<file path="config.mk">
export PLATFORM = asap7
export DESIGN_NAME = pipe_stage_reg
export DESIGN_NICKNAME = d
export VERILOG_FILES = /design/src/rtl/pipe_stage_reg.sv
export SDC_FILE = /design/constraint.sdc
export NUM_CORES = 1
export LEC_CHECK = 0
export BUFFER_PORTS_ARGS = -buffer_cell BUFx2_ASAP7_75t_R
export CAP_MARGIN = 0
export CORE_MARGIN = 2
export CORE_UTILIZATION = 45
export CORNER = WC
export DETAILED_ROUTE_END_ITERATION = 8
export GPL_ROUTABILITY_DRIVEN = 0
export PLACE_DENSITY_LB_ADDON = 0.1
export SYNTH_ARGS = -nofsm -noshare
export SYNTH_HDL_FRONTEND = slang
export SYNTH_SLANG_ARGS = --single-unit
</file>
<file path="constraint.sdc">
# times in ps, capacitances in fF
create_clock -name clk -period 294 [get_ports clk]
set_input_delay 14.7 -clock clk [delete_from_list [all_inputs] [get_ports clk]]
set_output_delay 14.7 -clock clk [all_outputs]
set_load 5 [all_outputs]
</file>
<file path="src/rtl/pipe_stage_reg.sv">
// Parametrised inter-stage pipeline register with a stall-safe late-arriving field.
// Optional perf counters are built only when PIPE_STAGE_PERF_EN is defined.
module pipe_stage_reg #(
    parameter int unsigned         WIDTH     = 64,
    parameter int unsigned         LATE_W    = 32,
    parameter logic [LATE_W-1:0]   NOP_VALUE = 'h13
) (
    input  logic              clk,
    input  logic              rst,
    input  logic              flush,
    input  logic              stall,
    input  logic              valid_i,
    input  logic [WIDTH-1:0]  d_i,
    input  logic [LATE_W-1:0] late_i,
    output logic              valid_o,
    output logic [WIDTH-1:0]  q_o,
    output logic [LATE_W-1:0] late_o,
    output logic              holding_o,
    output logic [31:0]       stall_cnt_o,
    output logic [31:0]       flush_cnt_o
);

    typedef enum logic {PASS, HOLD} state_e;

    state_e              state_q, state_d;
    logic                valid_q, valid_d;
    logic [WIDTH-1:0]    payload_q, payload_d;
    logic [LATE_W-1:0]   hold_q, hold_d;

    // Flush beats stall beats load; the late field is captured only on stall entry.
    always_comb begin
        state_d   = state_q;
        valid_d   = valid_q;
        payload_d = payload_q;
        hold_d    = hold_q;
        if (flush) begin
            valid_d   = 1'b0;
            payload_d = '0;
            state_d   = PASS;
        end else if (stall) begin
            if (state_q == PASS) begin
                hold_d  = late_i;
                state_d = HOLD;
            end
        end else begin
            valid_d   = valid_i;
            payload_d = d_i;
            state_d   = PASS;
        end
    end

    always_ff @(posedge clk) begin
        if (rst) begin
            state_q   <= PASS;
            valid_q   <= 1'b0;
            payload_q <= '0;
            hold_q    <= '0;
        end else begin
            state_q   <= state_d;
            valid_q   <= valid_d;
            payload_q <= payload_d;
            hold_q    <= hold_d;
        end
    end

    // The BRAM output is already registered at its source, so only the mux sits on this path.
    assign late_o    = (rst || flush) ? NOP_VALUE :
                       (state_q == HOLD) ? hold_q : late_i;
    assign holding_o = (state_q == HOLD);
    assign valid_o   = valid_q;
    assign q_o       = payload_q;

`ifdef PIPE_STAGE_PERF_EN
    logic [31:0] stallCnt_q;
    logic [31:0] flushCnt_q;

    always_ff @(posedge clk) begin
        if (rst) begin
            stallCnt_q <= 32'd0;
            flushCnt_q <= 32'd0;
        end else begin
            if (stall && !flush) stallCnt_q <= stallCnt_q + 32'd1;
            if (flush)           flushCnt_q <= flushCnt_q + 32'd1;
        end
    end

    assign stall_cnt_o = stallCnt_q;
    assign flush_cnt_o = flushCnt_q;
`else
    assign stall_cnt_o = 32'h0;
    assign flush_cnt_o = 32'h0;
`endif

endmodule

</file>
## Word level (Yosys, flattened, before mapping)

Cells that the tools add are included.

- Flip-flop bits (word level): 98
- Input bits: 101
- Output and inout bits: 162
- Word-level logic and storage cells: 11

- Mux-type cells: 3
- Bitwise operators: 1
- Reductions and logical operators: 3

Operators with widths:

| operator | number |
|---|---|
| $mux W32 | 2 |
| $reduce_and A2 Y1 | 1 |
| $reduce_or A2 Y1 | 1 |
| $logic_or A1 B1 Y1 | 1 |
| $mux W1 | 1 |
| $not A1 Y1 | 1 |

## Depth between registers and ports, before layout

Gate-level depths: netlist of run 1.

- Depth in word-level cells: 2
- Depth in mapped cells: 6
- Depth with buffers taken out: 3

## Least setup slack after synthesis of run 1

No wires, ideal clock.

- Path kind: register to output
- From: register state_q (netlist: holding_o)
- To: output late_o[25]
- Arrival: 295.6 ps
- Slack: -16.3 ps
- Stages on the path, launching flop included: 6
- Buffers on the path: 3
- Path through: DFFHQNx1 > INVx2 > BUFx4f > BUFx3 > OA211x2 > BUFx2

- Cells in the longest elaborated chain, start to end: 2

RTL lines:

| item | RTL line | source |
|---|---|---|
| from (decl) | 25 | `state_e state_q, state_d;` |
| from (signal assigned) | 59 | `state_q <= state_d;` |
| $mux W32 | -- |  |
| $mux W32 | 67 | `assign late_o = (rst \|\| flush) ? NOP_VALUE :` |
| to (decl) | 17 | `output logic [LATE_W-1:0] late_o,` |

Every way passes these cells.

## Worst setup path in the final report of run 1

- From: register state_q (netlist: holding_o)
- To: output late_o[4]

The elaborated chain is that of the path after synthesis.

==> reports/results.txt, run 1 <==
M3 Track Usage GR - 15.12%
P_leak - 1.310 uW
Final setup viols - 42
initial DRC count - 155
Clk pwr share - 26.7%
Final Hold Violating Endpoints - 0
Layout Cells excl Fill - 982
TritonCTS buffer count - 9
most area-hungry cell type in the Yosys netlist - DFFHQNx1
Die Footprint - 294.8 um^2
Unique masters post-synth - 17
hold crit path type - in -> reg
fmax - 2.435 GHz
core area - 169.4 um^2
CP Capture Type - primary output
fin nets - 982
post-placement cell count - 842
antenna viol nets, final - 0
max cap viols - 0
largest net degree at the start of global routing - 66
Clock Tree Buf Depth - 2
async set or reset register ratio after synthesis - 0%
row count - 48
vias in the first global route - 5778
Area growth syn-to-layout - 24.60%
die width - 17.17 um
Max Slew Vio Count - 0
Worst Setup Start Kind - flip-flop
Least-Margin Pin Slew - 129.8 ps
wire length on M4 - 255 um
clock-pin slew on the worst setup and hold paths - 42 ps
Critical Path Fanout Max - 19
ranking of synthesized cells by area - DFFHQNx1 (37%), OA211x2 (14%), BUFx2 (12%)
Worst VDD drop - 0.002293 V
RSZ-0062 raised after global routing - yes
busiest grt layer - M2
M2 wire length - 707 um
Final period util - 139.7%
part of the power in registers - 46.9%
DR WL/cell - 2.106 um
final worst slack - -116.7 ps
via count - 6176
I/O Buffers - 198
Slew headroom - 59.44%
drt pass-1 iters - 4
CP arrival - 396 ps
Mapped Cells - 673
Post-synth top flop - DFFHQNx1
Worst R2R Setup Slack - -3 ps
Post-Syn Area - 78.05 um^2
Post-Route WL - 2.068 mm
worst skew pair latency - 94 ps
share of cells above drive strength 1 - 59.59%
syn_area_per_cell - 0.1160 um^2
Internal Power - 492.9 uW
# IOs - 263
warnings from Yosys - 1
most common cell after layout, fill and taps aside - BUFx2
pwr dens - 7291 nW/um^2
P_sw - 214.8 uW
Crit Path Category - reg -> out
M2 GRT Util - 15.19%
detailed placer's ending HPWL - 1.501 mm
clock root buffer - BUFx4
Comb power frac - 26.4%
ant diodes - 0
total track usage - 8.047%
Sink Count - 98
switch share - 30.30%
Tmin final - 410.7 ps
violated checks - negative setup slack
CTS tree - done
die height - 17.17 um
commonest non-fill, non-tap cells in the layout - BUFx2 (294), OA211x2 (97), DFFHQNx1 (97)
Required @ worst endpoint - 279 ps
Residual DRC - 0
first-pass GRT wire length - 3.104 mm
vias per std cell - 6.289
H-tree lvl count - 3
synthesized flop and latch total - 98
post-synthesis sequential area ratio - 36.61%
final design utilization - 57.42%
initial core utilization - 46.08%
Synth top area share - 36.61%
final clock skew - 5.290 ps
total gr overflow - 0
M3 WL - 932 um
status - finished, violations left
M4 Usage GRT - 5.000%
-- per-stage QoR --
stage / hold WS [ps] / setup TNS, ps / worst slack [ps] / instance area [um^2] / total power (uW)
global route: -0.002512 / -4048 / -133.4 / 97.25 / 730.4
floorplan: 54.50 / -25.83 / -4.305 / 80.89 / 488.7
global placement: 83.36 / -142.3 / -8.309 / 83.51 / 499.9
CTS: 0.06754 / -4139 / -122.9 / 93.90 / 701.9
finish: 5.811 / -3491 / -116.7 / 97.25 / 709.0
detailed placement: 83.49 / -200.6 / -9.265 / 83.51 / 500.7
-- power groups by stage --
stage | logic (uW) | registers (uW) | clock network (uW)
6_report | 187 | 332 | 189
4_1_cts | 177 | 332 | 193
5_1_grt | 195 | 333 | 202
3_5_place_dp | 155 | 345 | 0
2_1_floorplan | 144 | 344 | 0
3_3_place_gp | 155 | 345 | 0
-- metal layers --
| metal | vias to the layer above | share of wire [%] |
|---|---|---|
| M1 | 2415 | - |
| M2 | 3098 | 34 |
| M3 | 487 | 45 |
| M4 | 176 | 12 |
| M5 | 0 | 8.3 |
| M6 | 0 | 0 |
| M7 | - | 0 |
-- critical path, cell delays in order (launching register included) --
cell,delay [ps]
DFFHQNx2,110
BUFx3,44
BUFx12f,33
NAND2x1,20
OA211x2,39
INVx1,12
BUFx2,40
-- path summary, 6_finish.rpt --
kind | start | to | depth (start not counted)
worst min-delay path | late_i[11] | hold_q[11] | 4
worst max-delay path | holding_o | late_o[4] | 6
worst max register to register | holding_o | hold_q[26] | 4
worst min register to register | hold_q[4] | hold_q[4] | 2
-- state kept, by name, indices dropped and copies added, names as in the netlist --
| name | count |
|---|---|
| hold_q | 32 |
| holding_o | 1 |
| q_o | 64 |
| valid_o | 1 |
-- cell usage after synthesis (2+ instances only) --
library cell / number
BUFx3: 75
INVx2: 3
AND5x1: 32
BUFx4f: 2
AO21x1: 32
NAND2x1: 32
INVx1: 69
BUFx2: 127
DFFHQNx1: 98
BUFx6f: 5
OA211x2: 97
NOR2x1: 32
OR2x2: 65
-- area by class of cell --
type,instances,area (um^2)
fill,932,72.11
multi-input combinational,293,29.51
sequential,98,28.59
timing repair buffer,343,28.43
inverter,72,3.222
tap,96,2.799
tie,64,2.799
clock buffer,12,1.531
clock inverter,4,0.3645
-- repair_timing --
action / in CTS / in global routing
endpoints found under the hold margin: 97 / 9
setup buffers: 1 / 1
gates resized for setup: 3 / 96
hold buffers: 112 / 9
endpoints found under the setup margin: 33 / 52
cloned: 1 / 0
-- logic make-up (layout without fill, tap and decap cells) --
group	count (synthesis)	count (layout)	synth area share, %
buffers and inverters	281	431	25.59
AOI/OAI and AO/OA	129	129	18.08
DFF	98	98	36.61
other	1	64	0.05604
and+or+nand+nor	164	164	19.65
Note: power is estimated with default switching activity, not from simulation.
==> run 2: changes to the inputs <==
- ABC_AREA: not set -> 1
- CORE_UTILIZATION: 45 -> 46
- CTS_BUF_LIST: not set -> BUFx8_ASAP7_75t_R
- SKIP_LAST_GASP: not set -> 1
==> run 2 against run 1 <==
Net effect:
- the flow still finishes with violations (negative setup slack)
- sequential share of layout area fell by 3.6 points
- synthesized area rose by 5.0%
- cell count rose by 16%
- routed wire length rose by 4.6%
- highest routed layer unchanged
==> reports/results.txt, run 2 <==
max cap viols - 0
fin nets - 1139
Sink Count - 98
post-synthesis sequential area ratio - 34.86%
Post-DP Area - 97.20 um^2
most area-hungry cell type in the Yosys netlist - DFFHQNx1
Final period util - 131.1%
vias per std cell - 5.744
final clock skew - 3.753 ps
clock-pin slew on the worst setup and hold paths - 30 ps
antenna viol nets, final - 0
detailed placer's ending HPWL - 1.632 mm
total gr overflow - 0
most common cell after layout, fill and taps aside - BUFx2
ant diodes - 0
final worst slack - -91.52 ps
final instance area - 110.9 um^2
CP Capture Type - primary output
Crit. Startpoint - holding_o
count leader, synth - INVx1
share of cells above drive strength 1 - 42.86%
TritonCTS buffer count - 9
Residual DRC - 0
Required @ worst endpoint - 279 ps
I/O Buffers - 198
Tmin final - 385.5 ps
Area growth syn-to-layout - 35.24%
clock root buffer - BUFx8
CTS tree - done
worst skew pair latency - 77 ps
Final Hold Violating Endpoints - 0
filler cell count - 902
initial DRC count - 78
die width - 17.35 um
drt pass-1 iters - 3
status - finished, violations left
pwr dens - 6874 nW/um^2
synthesized flop and latch total - 98
total track usage - 8.546%
most frequent cells after synthesis - INVx1 (130), DFFHQNx1 (98), NOR2x1 (89), BUFx2 (73), AOI211x1 (65)
Hold Worst Slack - 14.46 ps
CP arrival - 371 ps
Post-Route WL - 2.163 mm
Post-Syn Area - 81.97 um^2
core area - 172.2 um^2
P_leak - 1.276 uW
commonest non-fill, non-tap cells in the layout - BUFx2 (369), INVx1 (131), DFFHQNx1 (97)
RSZ-0062 raised after global routing - yes
syn_area_per_cell - 0.1234 um^2
ranking of synthesized cells by area - DFFHQNx1 (35%), AOI211x1 (14%), NOR2x1 (9.5%)
Hold Startpoint - d_i[4]
Least-Margin Pin Slew - 131.1 ps
die height - 17.35 um
vias in the first global route - 6625
Synth top area share - 34.86%
Die Footprint - 301.0 um^2
row count - 48
fmax - 2.594 GHz
hold crit path type - in -> reg
Worst VDD drop - 0.002598 V
Max Slew Vio Count - 0
Unique masters post-synth - 20
H-tree lvl count - 3
first-pass GRT wire length - 3.369 mm
async set or reset register ratio after synthesis - 0%
# IOs - 263
Post-synth top flop - DFFHQNx1
violated checks - negative setup slack
Worst Setup Start Kind - flip-flop
largest net degree at the start of global routing - 33
Critical Path Fanout Max - 17
Place WS - -6.486 ps
Crit Path Category - reg -> out
warnings from Yosys - 1
Post-CTS Setup Inserts - 0
Mapped Cells - 664
DR WL/cell - 1.899 um
Slew headroom - 59.03%
Final setup viols - 37
reg2reg start - holding_o
Clock Tree Buf Depth - 2
final design utilization - 64.39%
max reg flops - 64
via count - 6542
initial core utilization - 47.61%
[run 2: cell types whose count changed in the layout (fill, tap and decap cells not counted), sizes merged, moves of 33 or more]
| cell | change |
|---|---|
| INV | +63 |
| NOR2 | +66 |
| OR2 | -65 |
| NAND2 | +33 |
| OA211 | -97 |
| BUF | +60 |
| AOI211 | +65 |
[run 2: report_power, final]
part	leakage (uW)	internal (uW)	switching, uW
registers	0.265	329	11.6
clock network	0.0406	98.2	111
logic	0.970	83.3	128
[run 2: cell type report]
class | count | area [um^2] | area share [%]
Multi-Input combinational cell | 326 | 37.30 | 33.64
Clock inverter | 6 | 0.6998 | 0.6313
Timing Repair Buffer | 405 | 30.92 | 27.90
Sequential cell | 98 | 28.59 | 25.79
Tap cell | 96 | 2.799 | 2.525
Tie cell | 64 | 2.799 | 2.525
Clock buffer | 10 | 1.750 | 1.578
Inverter | 134 | 5.992 | 5.406
[run 2: worst max-delay path, cell delays in order (launching register included)]
cell and delay (ps):
DFFHQNx2 117, BUFx6f 54, NAND2x1 33, AND3x1 40, BUFx2 43
[run 2: cell families after synthesis]
| kind of cell | after synthesis | share of synthesized area, % |
|---|---|---|
| other cells | 1 | 0.05336 |
| flops | 98 | 34.86 |
| compound gates | 132 | 23.30 |
| buf+inv | 239 | 19.94 |
| simple gates | 194 | 21.84 |
[run 2: worst paths after layout]
| kind | to | slack (ps) | depth (start not counted) |
|---|---|---|---|
| setup / recovery | late_o[22] | -92 | 4 |
| hold / removal | q_o[4] | 14 | 5 |
| setup reg to reg | hold_q[27] | -2 | 5 |
| hold reg to reg | q_o[15] | 87 | 1 |
[run 2: layer usage]
| layer | wire length (um) | vias up | global-route usage, % |
|---|---|---|---|
| M2 | 796 | 3316 | 17.37 |
| M6 | 0 | 0 | 0 |
| M3 | 969 | 400 | 16.61 |
| M4 | 225 | 161 | 3.637 |
| M7 | 0 | - | 0 |
| M1 | - | 2665 | - |
| M5 | 172 | 0 | 4.241 |
[run 2: metrics by stage]
step | instances | setup TNS (ps) | total power (uW)
floorplan | 727 | 0 | 500.4
global placement | 977 | -13.92 | 533.0
detailed placement | 977 | -63.54 | 534.7
CTS | 1139 | -2872 | 764.0
global route | 1139 | -3324 | 784.9
finish | 1139 | -2732 | 762.0
[run 2: repair_timing]
item,CTS,global route
hold buffers,146,0
hold endpoints to repair,69,0
endpoints found under the setup margin,41,61
gates resized for setup,15,7
